`src/rtl/mips_pkg.sv`:
```
// Shared MIPS pipeline definitions: NOP word, pc_src encodings, opcodes and
// the fetch FSM state type.
package mips_pkg;

  localparam logic [31:0] NOP_INST = 32'h0000_0000;

  localparam logic [1:0] PCSRC_SEQ = 2'b00;
  localparam logic [1:0] PCSRC_BR  = 2'b01;
  localparam logic [1:0] PCSRC_JMP = 2'b10;

  localparam logic [5:0] OP_RTYPE = 6'h00;
  localparam logic [5:0] OP_J     = 6'h02;
  localparam logic [5:0] OP_BEQ   = 6'h04;
  localparam logic [5:0] OP_BNE   = 6'h05;
  localparam logic [5:0] OP_LW    = 6'h23;
  localparam logic [5:0] OP_SW    = 6'h2B;

  typedef enum logic {
    FETCH_REQ  = 1'b0,
    FETCH_WAIT = 1'b1
  } fetch_state_e;

endpackage

```
`src/rtl/if_fetch_stage_if.sv`:
```
// Instruction-memory port of the fetch stage.
// Handshake: the request transfers in a cycle with req && gnt. rvalid then
// pulses exactly once per granted request, in order, at least one cycle later.
interface if_fetch_stage_if #(
  parameter int ADDR_W = 32
);
  logic              req;
  logic [ADDR_W-1:0] addr;
  logic              gnt;
  logic              rvalid;
  logic [31:0]       rdata;

  modport master (output req, output addr, input gnt, input rvalid, input rdata);
  modport slave  (input req, input addr, output gnt, output rvalid, output rdata);
endinterface

```
`src/rtl/fetch_skid_buf.sv`:
```
// One-entry {inst, pc4} holding buffer for a response that lands during a stall.
// clear has priority over push, push over pop.
module fetch_skid_buf #(
  parameter int ADDR_W = 32
) (
  input  logic              clk,
  input  logic              rst,
  input  logic              push,
  input  logic              pop,
  input  logic              clear,
  input  logic [31:0]       in_inst,
  input  logic [ADDR_W-1:0] in_pc4,
  output logic              full,
  output logic [31:0]       out_inst,
  output logic [ADDR_W-1:0] out_pc4
);

  always_ff @(posedge clk or negedge rst) begin
    if (!rst) begin
      full     <= 1'b0;
      out_inst <= '0;
      out_pc4  <= '0;
    end else if (clear) begin
      full <= 1'b0;
    end else if (push) begin
      full     <= 1'b1;
      out_inst <= in_inst;
      out_pc4  <= in_pc4;
    end else if (pop) begin
      full <= 1'b0;
    end
  end

endmodule

```
`src/rtl/if_fetch_stage.sv`:
```
// MIPS instruction-fetch stage: PC, imem request FSM, skid buffer and IF/ID.
// Optional `define FETCH_PERF_CNT_EN adds perf_fetched / perf_killed counters.
module if_fetch_stage
  import mips_pkg::*;
#(
  parameter int                ADDR_W   = 32,
  parameter logic [ADDR_W-1:0] RESET_PC = '0
) (
  input  logic                 clk,
  input  logic                 rst,
  input  logic [1:0]           pc_src,
  input  logic [ADDR_W-1:0]    id_pc4,
  input  logic [15:0]          id_imm16,
  input  logic [25:0]          id_jaddr26,
  input  logic                 stall,
  if_fetch_stage_if.master     imem,
  output logic [31:0]          if_id_inst,
  output logic [ADDR_W-1:0]    if_id_pc4,
  output logic                 if_id_valid,
  output fetch_state_e         dbg_state
`ifdef FETCH_PERF_CNT_EN
  ,
  output logic [31:0]          perf_fetched,
  output logic [31:0]          perf_killed
`endif
);

  fetch_state_e      state, state_n;
  logic [ADDR_W-1:0] pc, pc_n, req_pc4, req_pc4_n;
  logic              kill, kill_n;
  logic              ifid_load, ifid_valid_n;
  logic [31:0]       ifid_inst_n;
  logic [ADDR_W-1:0] ifid_pc4_n;
  logic              skid_push, skid_pop, skid_clear, skid_full;
  logic [31:0]       skid_inst;
  logic [ADDR_W-1:0] skid_pc4;
  logic              redirect;
  logic [ADDR_W-1:0] branch_tgt, jump_tgt, target;

  // Stall wins over a redirect; ID re-presents the redirect next cycle.
  assign redirect   = !stall && (pc_src == PCSRC_BR || pc_src == PCSRC_JMP);
  assign branch_tgt = id_pc4 + {{(ADDR_W-18){id_imm16[15]}}, id_imm16, 2'b00};
  assign jump_tgt   = {id_pc4[ADDR_W-1:28], id_jaddr26, 2'b00};
  assign target     = (pc_src == PCSRC_JMP) ? jump_tgt : branch_tgt;

  assign imem.req   = rst && (state == FETCH_REQ);
  assign imem.addr  = pc;
  assign dbg_state  = state;

  always_comb begin
    state_n      = state;
    pc_n         = pc;
    kill_n       = kill;
    req_pc4_n    = req_pc4;
    ifid_load    = !stall;
    ifid_inst_n  = NOP_INST;
    ifid_pc4_n   = '0;
    ifid_valid_n = 1'b0;
    skid_push    = 1'b0;
    skid_pop     = 1'b0;
    skid_clear   = 1'b0;
    case (state)
      FETCH_REQ: begin
        if (imem.gnt) begin
          state_n   = FETCH_WAIT;
          pc_n      = pc + ADDR_W'(4);
          req_pc4_n = pc + ADDR_W'(4);
          kill_n    = redirect;
        end
      end
      FETCH_WAIT: begin
        if (skid_full) begin
          if (redirect) begin
            skid_clear = 1'b1;
            state_n    = FETCH_REQ;
          end else if (!stall) begin
            skid_pop     = 1'b1;
            ifid_inst_n  = skid_inst;
            ifid_pc4_n   = skid_pc4;
            ifid_valid_n = 1'b1;
            state_n      = FETCH_REQ;
          end
        end else if (imem.rvalid) begin
          state_n = FETCH_REQ;
          kill_n  = 1'b0;
          if (kill || redirect) begin
            state_n = FETCH_REQ;
          end else if (stall) begin
            skid_push = 1'b1;
            state_n   = FETCH_WAIT;
          end else begin
            ifid_inst_n  = imem.rdata;
            ifid_pc4_n   = req_pc4;
            ifid_valid_n = 1'b1;
          end
        end else if (redirect) begin
          kill_n = 1'b1;
        end
      end
      default: state_n = FETCH_REQ;
    endcase
    if (redirect) pc_n = target;
  end

  always_ff @(posedge clk or negedge rst) begin
    if (!rst) begin
      state       <= FETCH_REQ;
      pc          <= RESET_PC;
      kill        <= 1'b0;
      req_pc4     <= '0;
      if_id_inst  <= NOP_INST;
      if_id_pc4   <= '0;
      if_id_valid <= 1'b0;
    end else begin
      state   <= state_n;
      pc      <= pc_n;
      kill    <= kill_n;
      req_pc4 <= req_pc4_n;
      if (ifid_load) begin
        if_id_inst  <= ifid_inst_n;
        if_id_pc4   <= ifid_pc4_n;
        if_id_valid <= ifid_valid_n;
      end
    end
  end

  fetch_skid_buf #(.ADDR_W(ADDR_W)) u_skid (
    .clk      (clk),
    .rst      (rst),
    .push     (skid_push),
    .pop      (skid_pop),
    .clear    (skid_clear),
    .in_inst  (imem.rdata),
    .in_pc4   (req_pc4),
    .full     (skid_full),
    .out_inst (skid_inst),
    .out_pc4  (skid_pc4)
  );

`ifdef FETCH_PERF_CNT_EN
  logic fetched_inc, killed_inc;
  assign fetched_inc = ifid_load && ifid_valid_n;
  assign killed_inc  = skid_clear ||
                       (state == FETCH_WAIT && !skid_full && imem.rvalid && (kill || redirect));

  always_ff @(posedge clk or negedge rst) begin
    if (!rst) begin
      perf_fetched <= '0;
      perf_killed  <= '0;
    end else begin
      if (fetched_inc) perf_fetched <= perf_fetched + 32'd1;
      if (killed_inc)  perf_killed  <= perf_killed + 32'd1;
    end
  end
`endif

endmodule

```
`src/flat_wrapper.sv`:
```
// flat-port wrapper written by rule: the top's interface ports become plain ports
module if_fetch_stage_flat import mips_pkg::*;
#(
  parameter int                ADDR_W   = 32,
  parameter logic [ADDR_W-1:0] RESET_PC = '0
)
  (clk, rst, pc_src, id_pc4, id_imm16, id_jaddr26, stall, if_id_inst, if_id_pc4, if_id_valid, dbg_state, imem_req, imem_addr, imem_gnt, imem_rvalid, imem_rdata);
  if_fetch_stage_if #(.ADDR_W(ADDR_W)) imem_i ();
  input  logic clk;
  input  logic rst;
  input  logic [1:0] pc_src;
  input  logic [ADDR_W-1:0] id_pc4;
  input  logic [15:0] id_imm16;
  input  logic [25:0] id_jaddr26;
  input  logic stall;
  output logic [31:0] if_id_inst;
  output logic [ADDR_W-1:0] if_id_pc4;
  output logic if_id_valid;
  output fetch_state_e dbg_state;
  output wire logic [$bits(imem_i.req)-1:0] imem_req;
  output wire logic [$bits(imem_i.addr)-1:0] imem_addr;
  input wire logic [$bits(imem_i.gnt)-1:0] imem_gnt;
  input wire logic [$bits(imem_i.rvalid)-1:0] imem_rvalid;
  input wire logic [$bits(imem_i.rdata)-1:0] imem_rdata;
  assign imem_req = imem_i.req;
  assign imem_addr = imem_i.addr;
  assign imem_i.gnt = imem_gnt;
  assign imem_i.rvalid = imem_rvalid;
  assign imem_i.rdata = imem_rdata;
  if_fetch_stage #(.ADDR_W(ADDR_W), .RESET_PC(RESET_PC)) u_core (.clk(clk), .rst(rst), .pc_src(pc_src), .id_pc4(id_pc4), .id_imm16(id_imm16), .id_jaddr26(id_jaddr26), .stall(stall), .imem(imem_i), .if_id_inst(if_id_inst), .if_id_pc4(if_id_pc4), .if_id_valid(if_id_valid), .dbg_state(dbg_state));
endmodule
```
`config.mk`:
```
export PLATFORM = ihp-sg13g2
export DESIGN_NAME = if_fetch_stage_flat
export DESIGN_NICKNAME = d
export VERILOG_FILES = /design/src/rtl/mips_pkg.sv /design/src/rtl/if_fetch_stage_if.sv /design/src/rtl/fetch_skid_buf.sv /design/src/rtl/if_fetch_stage.sv /design/src/flat_wrapper.sv
export SDC_FILE = /design/constraint.sdc
export NUM_CORES = 1
export LEC_CHECK = 0
export BUFFER_PORTS_ARGS = -buffer_cell sg13g2_buf_1
export CAP_MARGIN = 10
export CORE_MARGIN = 20
export CORE_UTILIZATION = 35
export DETAILED_ROUTE_END_ITERATION = 8
export PLACE_DENSITY = 0.59
export SYNTH_ARGS = -nofsm -noshare
export SYNTH_HDL_FRONTEND = slang
export SYNTH_SLANG_ARGS = --single-unit
```
`constraint.sdc`:
```
create_clock -name clk -period 2.7 [get_ports clk]
set_input_delay 0.135 -clock clk [delete_from_list [all_inputs] [get_ports clk]]
set_output_delay 0.135 -clock clk [all_outputs]
set_load 0.02 [all_outputs]
```
**Word level (Yosys, flattened, before mapping)**

Index checks and enable logic that the tools add are counted.

- Flip-flop bits (word level): 196
- Bits in latches: 0
- Bits in writable memories: 0
- Bits in read-only memories: 0
- Bits of input ports: 113
- Output and inout port bits: 99
- Memories kept: 0

- Add/subtract/negate cells: 2
- Multipliers: 0
- Divide/modulo/power cells: 0
- Order comparisons: 0
- Eq/ne operators: 6
- Shift-type cells: 0
- Mux-type cells: 43
- Bitwise operators: 2
- Reduce and logical (&&, ||, !) cells: 11

Operators by type and width:

| kind | count |
|---|---|
| 2-to-1 mux 32 bit | 14 |
| adder 32 x 3 -> 32 bit (second input constant) | 1 |
| adder 32 bit | 1 |
| 2-to-1 mux 1 bit | 27 |
| != test 2 bit (second input constant) | 3 |
| AND reduction 2 bit | 3 |
| case mux 1 bit (2 select lines) | 2 |
| != test 3 bit (second input constant) | 1 |
| AND reduction 3 bit | 1 |
| nonzero test 3 bit | 1 |
| == test 2 x 1 -> 1 bit (second input constant) | 1 |
| == test 2 bit (second input constant) | 1 |
| logical AND 1 bit | 2 |
| logical OR 1 bit | 2 |
| inverter 1 bit | 2 |
| nonzero test 2 bit | 1 |
| zero test 1 bit | 1 |

**Logic depth before layout (Yosys ltp)**

Gate-level depths: netlist (run 1).

- Depth in word-level cells: 10
- Mapped depth: 13
- Mapped depth without buffers: 10

**Modules after synthesis**

From an unflattened synthesis (run 1), not the netlist that was laid out.

- Cell total of the unflattened synthesis: 1,131
- Area total of the unflattened synthesis: 19,541.8 um2

Modules (own cells, without submodules):

| module | times used | cells an instance | area an instance (um2) | sequential area each (um2) |
|---|---|---|---|---|
| if_fetch_stage | 1 | 991 | 14,864.3 | 6,417.5 |
| fetch_skid_buf | 1 | 140 | 4,677.5 | 3,184.3 |

**Worst setup path before layout (run 1)**

No wires, ideal clock.

- Path kind: register -> register
- Start point: register u_core.pc[2], in the netlist u_core.imem.addr[2]
- End point: register u_core.pc[21], in the netlist u_core.imem.addr[21]
- Setup time: 128 ps
- Arrival: 1,667 ps
- Path slack: 905 ps
- Cell stages (with the launch flop): 14
- Path buffers: 3
- Period minus slack after synthesis: 1,795 ps
- Cell sequence: dfrbpq_1 -> buf_2 -> and2_1 -> buf_2 -> nand4_1 -> nand3b_1 -> nor2_1 -> and2_1 -> buf_1 -> nand2_1 -> nor2_1 -> a21o_1 -> nand3_1 -> o21ai_1

- Longest elaborated chain between the ends: 4

Ends and longest elaborated chain:

| item | line | text |
|---|---|---|
| start, declared | if_fetch_stage.sv:29 | `logic [ADDR_W-1:0] pc, pc_n, req_pc4, req_pc4_n;` |
| start signal, assigned | if_fetch_stage.sv:116 | `pc <= pc_n;` |
| adder 32 x 3 -> 32 bit | if_fetch_stage.sv:66 | `pc_n = pc + ADDR_W'(4);` |
| 2-to-1 mux 32 bit | if_fetch_stage.sv:64 | `if (imem.gnt) begin` |
| 2-to-1 mux 32 bit | if_fetch_stage.sv:62 | `case (state)` |
| 2-to-1 mux 32 bit | if_fetch_stage.sv:102 | `if (redirect) pc_n = target;` |

Every way passes these cells. The select of a mux whose other input is x is not followed.
A chain may end at the register's enable or synchronous reset.

**Worst setup path after layout (run 1)**

- Start point: register u_core.pc[2], in the netlist u_core.imem.addr[2]
- End point: register u_core.pc[29], in the netlist u_core.imem.addr[29]

The elaborated chain is that of the path after synthesis.

==> results.txt, run 1 <==
----------------------------------------------------
[Outcome]
  Result of the run ... finished with violations
  Violations in the final reports ... fanout limit

[Placed design]
  Final RePlAce weighted congestion ... 0.554
  Port bufs ... 211
  Placed wire-length estimate after detailed placement ... 33,500 um

[Drt]
  DRC violation count after routing ... 0
  Iteration-0 DRC count of the detailed router ... 421
  Average vias per placed instance ... 6.01
  DR pass1 iterations ... 4
  Overall via count from detail_route ... 8,582
  Post-detailed-route count of antenna-violating nets ... 0
  Wire per inst ... 28.7 um
  Total Routed Length ... 40,900 um

[Hold path]
  Destination of the worst hold path ... u_core.imem.addr[25]$_DFFE_PN0P_
  Hold Crit Class ... in -> reg
  Number of instances on the worst hold path ... 3
  Hold path startpoint ... id_jaddr26[23]

[GRT]
  Metal2 track utilization from global routing ... 17.5%
  Sum of overflow across all layers after global routing ... 0
  GRT Util Overall ... 7.26%
  Antenna violations before repair ... 0
  Most utilized layer in the global route result ... Metal2
  Global-route wire length before repair ... 62,800 um
  Metal3 usage ... 12.0%
  Metal4 usage ... 0.0815%
  Vias in the first global route ... 9,251
  Maximum number of pins on one net before global-route repair ... 17

[Power]
  Proportion of total power due to net switching ... 24.2%
  Static leakage ... 2000 nW
  Overall power consumption ... 10.9 mW
  PD cells ... 477 nW/um^2
  Switching power summed over all nets ... 2.63 mW
  Relative contribution of sequential cells to total power ... 54.6%
  Proportion of power drawn by combinational gates ... 21.1%
  Pint ... 8.23 mW
  Share of power burned in the clock network ... 24.3%
  Peak supply drop ... 6.28 mV

[Floorplanning]
  Rows ... 60
  Overall die height ... 273 um
  Floorplan core area ... 52,700 um^2
  Chip width ... 273 um
  Initial core utilization ... 35.9%
  Die footprint ... 74,300 um^2
  Total number of tap cells ... 0
  Top-level port count ... 212

[Timing]
  Final period demand of the worst path ... 1.97 ns
  Worst slew margin relative to its limit ... 77.1%
  Maximum clock frequency ... 509 MHz
  Final setup violating endpoints ... 0
  Setup repair after global routing missed its margin ... false
  Total negative slack ... 0 ns
  Final cycle utilization of the critical path ... 72.8%
  Worst hold slack ... 0.0201 ns
  Final Hold Fails ... 0
  Final number of max-transition violations ... 0
  Max-fanout violation count ... 1
  Worst slew pin tran ... 0.574 ns
  Setup Skew ... 0.00843 ns

[Clocking]
  Clock Pin Slew Worst Setup and Hold Paths ... 0.03 ns
  Clock insertion delay at the later pin of the skew report ... 0.37 ns
  Resized cells post-CTS ... 0
  Clk root buf ... sg13g2_buf_8
  Buffers from clock root to sink, at most ... 3
  H-Tree Depth ... 5
  CTS buffer count ... 49
  CTS sink count ... 196
  TritonCTS clock tree ... done

[Layout]
  Storage element area ... 9600 um^2
  Ant diodes ... 0
  Count of filler cells inserted in the layout ... 3,210
  Synth-to-Final Area Change ... 20.1%
  Multi-input logic area ... 8370 um^2
  Share of layout cells above drive strength 1 ... 5.05%
  Nets ... 1,538

[Worst setup path]
  Capture instance of the worst register-to-register path ... u_core.imem.addr[29]$_DFFE_PN0P_
  Logic depth of the worst register-to-register path ... 10
  Launch point of the worst path ... u_core.imem.addr[2]$_DFFE_PN0P_
  Arrival time at the worst endpoint ... 2.21 ns
  CP Class ... reg -> reg
  Worst reg2reg setup slack ... 0.73 ns
  Beginning of the worst register-to-register path ... u_core.imem.addr[2]$_DFFE_PN0P_
  Setup crit start kind ... register
  Highest net fanout along the worst path ... 7
  Ordered list of cells on the worst path ... and2_1 > nand4_1 > nand3b_1 > nor3_2 > nand2b_1 > nor2_1 > nand3_1 > xnor2_1 > nand2_1 > o21ai_1
  Endpoint kind of the worst setup timing path ... register
  Required @ worst endpoint ... 2.94 ns
  Biggest cell delay along the critical path ... 0.26 ns
  Critical-path top delay cell ... sg13g2_dfrbpq_1

[Yosys]
  Most common cell in the netlist ... sg13g2_dfrbpq_1
  Gate Count Post-Synth ... 1,091
  Leading post-synthesis cells by cell area ... sg13g2_dfrbpq_1 51%, sg13g2_mux2_1 6.7%, sg13g2_o21ai_1 6.6%
  Number of warning messages in the yosys log ... 1
  Flip-flop and latch count after synthesis ... 196
  Syn nets ... 1,204
  Top cell types by occurrence after synthesis ... 196 x sg13g2_dfrbpq_1, 154 x sg13g2_nand2_1, 138 x sg13g2_o21ai_1, 77 x sg13g2_a22oi_1, 77 x sg13g2_buf_1
  Post-synthesis instance area ... 18,900 um^2
  Leading area contributor after synthesis ... sg13g2_dfrbpq_1
  Yosys top cell area share ... 50.7%
  Share of the yosys chip area belonging to registers ... 50.7%
  Syn Area/Cell ... 17.4 um^2
  Main synth FF type ... sg13g2_dfrbpq_1
  Post-synth cell types ... 37

[Run]
  Number of maximum-capacitance constraint violations ... 0

----------------------------------------------------
metrics by stage:
stage                     cells  worst slack (ns)  instance area (um^2)  utilization (%)
after global routing       1427             0.488                 22800             43.2
after floorplan            1091             0.905                 18900                -
after detailed placement   1330             0.485                 20500             38.9
after global placement     1330             0.539                 20500             38.9
final                      1427             0.735                 22800             43.2
after CTS                  1427             0.672                 22800             43.2
cells by family after synthesis:
family	synth area share [%]
simple gates	14.6
flops	50.7
buf+inv	5.09
mux	7.34
compound gates	14.2
xor+xnor	8.05
how the worst max path moves through the flow:
stage | endpoint | cells after the start
after CTS | u_core.imem.addr[21]$_DFFE_PN0P_ | 10
after detailed placement | u_core.imem.addr[27]$_DFFE_PN0P_ | 11
after global placement | u_core.imem.addr[27]$_DFFE_PN0P_ | 11
after global routing | u_core.imem.addr[29]$_DFFE_PN0P_ | 10
final | u_core.imem.addr[29]$_DFFE_PN0P_ | 10
after floorplan | u_core.imem.addr[21]$_DFFE_PN0P_ | 13
cell usage in the layout (no fill, tap or decap), drive strengths merged:
cell type,n
a21o,9
a21oi,41
a221oi,8
a22oi,77
and2,14
and3,2
and4,2
buf,381
dfrbpq,196
dlygate4sd3,44
inv,22
mux2,76
nand2,155
nand2b,10
nand3,30
nand3b,2
nand4,12
nor2,57
nor2b,10
nor3,20
nor4,6
o21ai,138
or2,4
or3,4
or4,2
xnor2,59
xor2,46
final cells by class:
| cell class | instances | area share (%) |
|---|---|---|
| inverter | 18 | 0.431 |
| clock inverter | 4 | 0.0957 |
| timing repair buffer | 376 | 13.9 |
| multi-input combinational | 784 | 36.8 |
| sequential | 196 | 42.2 |
| clock buffer | 49 | 6.61 |
critical path, delay by kind of cell (launching register included):
kind / cells / cell delay (ns)
flip-flops: 1 / 0.26
XOR/XNOR: 1 / 0.11
AO/OA/AOI/OAI: 1 / 0.04
AND/OR/NAND/NOR: 8 / 1.43
registers in the layout, indices dropped and copies added, names as in the netlist:
register,cells
u_core.if_id_valid,1
u_core.if_id_pc4,32
u_core.req_pc4,32
u_core.if_id_inst,32
u_core.u_skid.out_inst,32
u_core.dbg_state,1
u_core.u_skid.out_pc4,32
u_core.kill,1
u_core.imem.addr,32
u_core.u_skid.full,1
per-layer routing:
layer   vias up  share of wire (%)  wire length, um
Metal1     4615                  -                -
Metal2     3874                 52            21300
Metal3       93                 46            18600
Metal4        0                2.4              965
Metal5        -                  0                0
power groups by stage:
stage          registers (mW)  logic, mW  clock network (mW)
2_1_floorplan            6.05       1.36                   0
3_3_place_gp             5.96       2.28                   0
3_5_place_dp             5.98       2.28                   0
4_1_cts                  5.95       2.34                2.67
5_1_grt                  6.04       2.56                2.79
6_report                 5.94       2.29                2.64
timing repair:
item / 4_1_cts / 5_1_grt
endpoints found under the setup margin: 0 / 0
hold endpoints to repair: 77 / 0
setup buffers: 0 / 0
hold buffers: 44 / 0
No activity file was read; power rests on OpenSTA's default activity.
==> inputs of run 2 (changes only) <==
ABC_AREA = 1   (was default)
PLACE_DENSITY = 0.61   (was 0.59)
clock period = 1.8 ns   (was 2.7 ns; I/O delays follow)
==> run 2 against run 1 <==
Effect of this change: the flow finishes with violations (fanout limit, setup timing); global-route usage increased by 0.64 points; worst hold slack got worse by 0.0069 ns; first-iteration DRC count decreased by 13%; area after synthesis fell by 4.2%; critical path depth is 19 higher; flip-flop and latch count unchanged; clock-buffer cell count stayed put; cell area increased by 4.6%; combinational power is 75% higher; total power rose by 56%; critical path type unchanged.
==> results.txt, run 2 <==
----------------------------------------------------
[Outcome]
  Result of the run ... finished with violations
  Violations in the final reports ... fanout limit, setup timing

[Placed design]
  Final RePlAce weighted congestion ... 0.567
  Worst slack, placed ... -0.561 ns
  Placed wire-length estimate after detailed placement ... 34,000 um
  Port bufs ... 211

[Worst setup path]
  Beginning of the worst register-to-register path ... u_core.imem.addr[2]$_DFFE_PN0P_
  Highest net fanout along the worst path ... 4
  Arrival time at the worst endpoint ... 2.74 ns
  Required @ worst endpoint ... 2.06 ns
  Cell seen most often among critical-path stages ... sg13g2_nand2_2
  Endpoint kind of the worst setup timing path ... register
  Launch point of the worst path ... u_core.imem.addr[2]$_DFFE_PN0P_
  Biggest cell delay along the critical path ... 0.19 ns
  CP Class ... reg -> reg
  Setup crit start kind ... register
  Critical-path top delay cell ... sg13g2_dfrbpq_2

[Yosys]
  Gate Count Post-Synth ... 1,146
  Post-synth cell types ... 27
  Main synth FF type ... sg13g2_dfrbpq_1
  Syn Area/Cell ... 15.8 um^2
  Yosys top cell area share ... 52.9%
  Leading area contributor after synthesis ... sg13g2_dfrbpq_1
  Post-synthesis instance area ... 18,100 um^2
  Most common cell in the netlist ... sg13g2_dfrbpq_1
  Top cell types by occurrence after synthesis ... 196 x sg13g2_dfrbpq_1, 178 x sg13g2_nand2_1, 164 x sg13g2_o21ai_1, 115 x sg13g2_inv_1, 74 x sg13g2_nor2_1
  Leading post-synthesis cells by cell area ... sg13g2_dfrbpq_1 53%, sg13g2_o21ai_1 8.2%, sg13g2_nand2_1 7.1%
  Share of the yosys chip area belonging to registers ... 52.9%
  Flip-flop and latch count after synthesis ... 196
  Number of warning messages in the yosys log ... 1
  Syn nets ... 1,259

[Floorplanning]
  Total number of tap cells ... 0
  Rows ... 59
  Initial core utilization ... 35.8%
  Overall die height ... 268 um
  Top-level port count ... 212
  Die footprint ... 71,700 um^2
  Chip width ... 268 um
  Floorplan core area ... 50,700 um^2

[Clocking]
  TritonCTS clock tree ... done
  Clk root buf ... sg13g2_buf_8
  Clock Pin Slew Worst Setup and Hold Paths ... 0.03 ns
  H-Tree Depth ... 5
  Buffers from clock root to sink, at most ... 3
  CTS buffer count ... 49
  CTS sink count ... 196
  Clock insertion delay at the later pin of the skew report ... 0.37 ns

[Timing]
  Worst slew pin tran ... 0.245 ns
  Final number of max-transition violations ... 0
  Setup repair after global routing missed its margin ... true
  Maximum clock frequency ... 402 MHz
  Worst hold slack ... 0.0131 ns
  Setup Skew ... 0.00570 ns
  Final setup margin ... -0.688 ns
  Total negative slack ... -10.87 ns
  Final cycle utilization of the critical path ... 138%
  Final period demand of the worst path ... 2.49 ns
  Worst slew margin relative to its limit ... 90.2%
  Max-fanout violation count ... 1
  Final setup violating endpoints ... 28
  Final Hold Fails ... 0

[Power]
  Peak supply drop ... 12.2 mV
  PD cells ... 713 nW/um^2
  Static leakage ... 1830 nW

[Hold path]
  Hold Crit Class ... in -> reg
  Hold path startpoint ... id_jaddr26[21]

[Layout]
  Synth-to-Final Area Change ... 31.1%
  Most common library cell in the layout ignoring fill and taps ... sg13g2_buf_1
  Commonest non-fill, non-tap cells in the layout ... 465 x sg13g2_buf_1, 193 x sg13g2_dfrbpq_1, 175 x sg13g2_nand2_1
  Share of layout cells above drive strength 1 ... 7.59%
  Nets ... 1,784
  Ant diodes ... 0

[Drt]
  Iteration-0 DRC count of the detailed router ... 366
  Metal2 Routed Length ... 21,000 um
  Overall via count from detail_route ... 9,448
  Total Routed Length ... 42,700 um
  Average vias per placed instance ... 5.65
  Wire per inst ... 25.5 um
  DR pass1 iterations ... 4
  Post-detailed-route count of antenna-violating nets ... 0
  Metal3 routed wirelength ... 21,000 um
  DRC violation count after routing ... 0
  Metal4 wirelength from detailed routing ... 699 um

[GRT]
  Antenna violations before repair ... 0
  Vias in the first global route ... 10.1k
  Sum of overflow across all layers after global routing ... 0
  GRT Util Overall ... 7.90%
  Maximum number of pins on one net before global-route repair ... 17
  Global-route wire length before repair ... 66,900 um

[Run]
  Number of maximum-capacitance constraint violations ... 0

----------------------------------------------------
[run 2: cell types whose count changed after synthesis, sizes merged, moves of 25 or more]
cell,change
xor2,-28
nand2,+37
buf,-30
nor2,+26
mux2,-25
inv,+97
o21ai,+26
nand3,+28
xnor2,-50
[run 2: final timing paths]
check / to / slack [ns] / cells after the start
worst min register to register: u_core.if_id_pc4[5]$_DFFE_PN0N_ / 0.28 / 2
worst max register to register: u_core.imem.addr[31]$_DFFE_PN0P_ / -0.69 / 29
min in group asynchronous: u_core.if_id_inst[17]$_DFFE_PN0N_ / 0.09 / 1
max in group asynchronous: u_core.imem.addr[12]$_DFFE_PN0P_ / 1.15 / 4
worst min-delay path: u_core.imem.addr[23]$_DFFE_PN0P_ / 0.01 / 5
worst max-delay path: u_core.imem.addr[31]$_DFFE_PN0P_ / -0.69 / 29
[run 2: cells by family (layout without fill, tap and decap cells)]
| logic type | Yosys count | in the layout | synth area share, % |
|---|---|---|---|
| simple gates | 385 | 385 | 17.3 |
| compound gates | 309 | 309 | 16.5 |
| flops | 196 | 196 | 52.9 |
| buf+inv | 178 | 705 | 5.99 |
| mux | 51 | 51 | 5.10 |
| xor+xnor | 27 | 27 | 2.16 |
[run 2: timing repair]
item	CTS	global route
hold buffers	46	0
resized for setup	7	28
endpoints found under the setup margin	25	40
setup buffers	71	19
pin swaps	4	19
endpoints found under the hold margin	76	0
[run 2: final cells by class]
cell class	instances	area [um^2]
Inverter	115	639
Fill cell	3011	26900
Sequential cell	196	9610
Clock inverter	4	21.8
Clock buffer	49	1500
Timing Repair Buffer	537	4480
Multi-Input combinational cell	772	7550
[run 2: power breakdown]
group	total, mW	internal [mW]	switching [mW]
combinational	4.00	1.64	2.36
clock	3.96	2.64	1.31
sequential	9.00	8.33	0.669
[run 2: metrics by stage]
step                instance area (um^2)  instances  total power [mW]  utilization, %
floorplan                          18200       1146              11.3               -
global placement                   21100       1539              12.8            41.6
detailed placement                 21100       1539              12.9            41.6
CTS                                23900       1708              17.0            47.2
global route                       23800       1673              17.8            46.9
finish                             23800       1673              17.0            46.9
[run 2: per-layer routing]
metal	part of all wire [%]	GRT usage [%]	vias up
Metal1	-	-	5088
Metal5	0	0	-
Metal3	49	13.7	106
Metal2	49	18.1	4254
Metal4	1.6	0.215	0
[run 2: critical path: cells and delay by family, from the launching register on]
| kind | cells | cell delay, ns |
|---|---|---|
| flops | 1 | 0.19 |
| simple gates | 29 | 2.20 |
==> inputs of run 3 (changes only) <==
ABC_AREA = default   (was 1)
MAX_ROUTING_LAYER = Metal4   (was default)
==> run 3 against run 2 <==
Effect of this change: the run ends with fanout limit unresolved; final cell count shrank 9.6%; clock power barely moved; maximum frequency rose by 51%; sequential power shrank 2%; die area grew 3.7%; global-route usage is 2.4 points higher; combinational power is 7.2% lower; first-iteration DRC count is 7.9% higher; utilization down 1.9 points; clock-buffer cell count unchanged; wire length fell by 1.7%.
==> results.txt, run 3 (synthesized netlist as in run 1, its figures left out) <==
----------------------------------------------------
[Floorplanning]
  Rows ... 60
  Floorplan core area ... 52,700 um^2
  Die footprint ... 74,300 um^2
  Overall die height ... 273 um
  Total number of tap cells ... 0
  Initial core utilization ... 35.9%
  Top-level port count ... 212
  Chip width ... 273 um

[Clocking]
  TritonCTS clock tree ... done
  Clk root buf ... sg13g2_buf_8
  CTS sink count ... 196
  Buffers from clock root to sink, at most ... 3
  Clock insertion delay at the later pin of the skew report ... 0.37 ns
  CTS buffer count ... 49
  H-Tree Depth ... 5
  Clock Pin Slew Worst Setup and Hold Paths ... 0.03 ns

[Worst setup path]
  Setup crit start kind ... register
  CP Class ... reg -> reg
  Worst reg2reg setup slack ... 0.15 ns
  Endpoint kind of the worst setup timing path ... register
  Highest net fanout along the worst path ... 4
  Arrival time at the worst endpoint ... 1.89 ns
  Required @ worst endpoint ... 2.04 ns

[Timing]
  Setup Skew ... 0.00772 ns
  Worst slew pin tran ... 0.417 ns
  Final number of max-transition violations ... 0
  Max-fanout violation count ... 1
  Final setup margin ... 0.151 ns
  Total negative slack ... 0 ns
  Final cycle utilization of the critical path ... 91.6%
  Final setup violating endpoints ... 0
  Final Hold Fails ... 0
  Worst slew margin relative to its limit ... 83.4%
  Maximum clock frequency ... 607 MHz
  Worst hold slack ... 0.0345 ns
  Final period demand of the worst path ... 1.65 ns

[Layout]
  Multi-input logic area ... 8380 um^2
  Final design instance area without fill ... 23,700 um^2
  Core utilization of the finished layout ... 45.0%
  Ant diodes ... 0
  Nets ... 1,624
  Share of layout cells above drive strength 1 ... 6.68%
  Most common library cell in the layout ignoring fill and taps ... sg13g2_buf_1
  Synth-to-Final Area Change ... 25.3%
  Post-route non-filler standard cell count ... 1,513
  Commonest non-fill, non-tap cells in the layout ... 369 x sg13g2_buf_1, 195 x sg13g2_dfrbpq_1, 153 x sg13g2_nand2_1
  Count of filler cells inserted in the layout ... 3,131
  Storage element area ... 9600 um^2

[Drt]
  Overall via count from detail_route ... 8,974
  Total Routed Length ... 42,000 um
  DR pass1 iterations ... 4
  Iteration-0 DRC count of the detailed router ... 395
  Average vias per placed instance ... 5.93
  Wire per inst ... 27.8 um
  Post-detailed-route count of antenna-violating nets ... 0
  DRC violation count after routing ... 0

[Power]
  Peak supply drop ... 9.56 mV
  Static leakage ... 1960 nW
  PD cells ... 697 nW/um^2
  Overall power consumption ... 16.5 mW

[Outcome]
  Violations in the final reports ... fanout limit
  Result of the run ... finished with violations

[GRT]
  Sum of overflow across all layers after global routing ... 0
  Antenna violations before repair ... 0
  Vias in the first global route ... 9,811
  GRT Util Overall ... 10.3%
  Maximum number of pins on one net before global-route repair ... 17
  Global-route wire length before repair ... 64,700 um

[Placed design]
  Worst slack, placed ... -0.168 ns
  DP Cell Count ... 1,395
  Post-place instance area ... 21,100 um^2
  Placed wire-length estimate after detailed placement ... 34,300 um
  Port bufs ... 211
  Final RePlAce weighted congestion ... 0.689

[Hold path]
  Hold Crit Class ... in -> reg

[Run]
  Number of maximum-capacitance constraint violations ... 0

----------------------------------------------------
==> run 3: cell count changes in the layout (fill, tap and decap cells not counted), sizes merged, moves of 17 or more <==
cell         previous run  this run
inv                   119        22
buf                   540       448
xnor2                   9        59
nand2                 192       155
nand3                  58        30
xor2                   18        46
nor2                   83        57
o21ai                 164       138
mux2                   51        76
dlygate4sd3            46        63
==> run 3: worst paths after layout <==
check	from	endpoint	cells after the start
max in group asynchronous	rst	u_core.if_id_pc4[25]$_DFFE_PN0N_	4
min in group asynchronous	rst	u_core.u_skid.out_pc4[1]$_DFFE_PN0P_	1
hold reg to reg	u_core.if_id_inst[2]$_DFFE_PN0N_	u_core.if_id_inst[2]$_DFFE_PN0N_	2
hold / removal	id_pc4[20]	u_core.imem.addr[20]$_DFFE_PN0P_	4
setup / recovery	u_core.imem.addr[7]$_DFFE_PN0P_	u_core.imem.addr[31]$_DFFE_PN0P_	11
setup reg to reg	u_core.imem.addr[7]$_DFFE_PN0P_	u_core.imem.addr[31]$_DFFE_PN0P_	11
==> run 3: final cells by class <==
type | count | share of cell area (%)
inverter | 18 | 0.413
clock inverter | 4 | 0.0918
multi-input combinational | 784 | 35.3
sequential | 196 | 40.5
clock buffer | 49 | 6.34
timing repair buffer | 462 | 17.3
==> run 3: worst max-delay path, cell delays in order, from the launching register on <==
cell             delay, ns
sg13g2_dfrbpq_2       0.20
sg13g2_and2_1         0.11
sg13g2_nand4_1        0.12
sg13g2_buf_2          0.12
sg13g2_nand3b_1       0.18
sg13g2_nor2_1         0.12
sg13g2_buf_1          0.14
sg13g2_nand3_1        0.15
sg13g2_nor2_1         0.13
sg13g2_xor2_1         0.14
sg13g2_nand2_1        0.08
sg13g2_o21ai_1        0.04
==> run 3: report_power, final <==
part           internal, mW  switching [mW]
registers              8.21           0.651
logic                  1.65            2.06
clock network          2.64            1.32
total                  12.5            4.03
==> run 3: per-layer routing <==
metal   track usage, %  share of wire, %  routed length, um
Metal2            18.2                53              22200
Metal4               0               1.9                794
Metal3            12.1                45              19000
Metal5               -                 0                  0
==> run 3: what timing repair did <==
item / in CTS / in global routing
gates resized for setup: 0 / 6
endpoints found under the hold margin: 94 / 0
setup buffers: 0 / 2
endpoints found under the setup margin: 0 / 6
hold buffers: 63 / 0
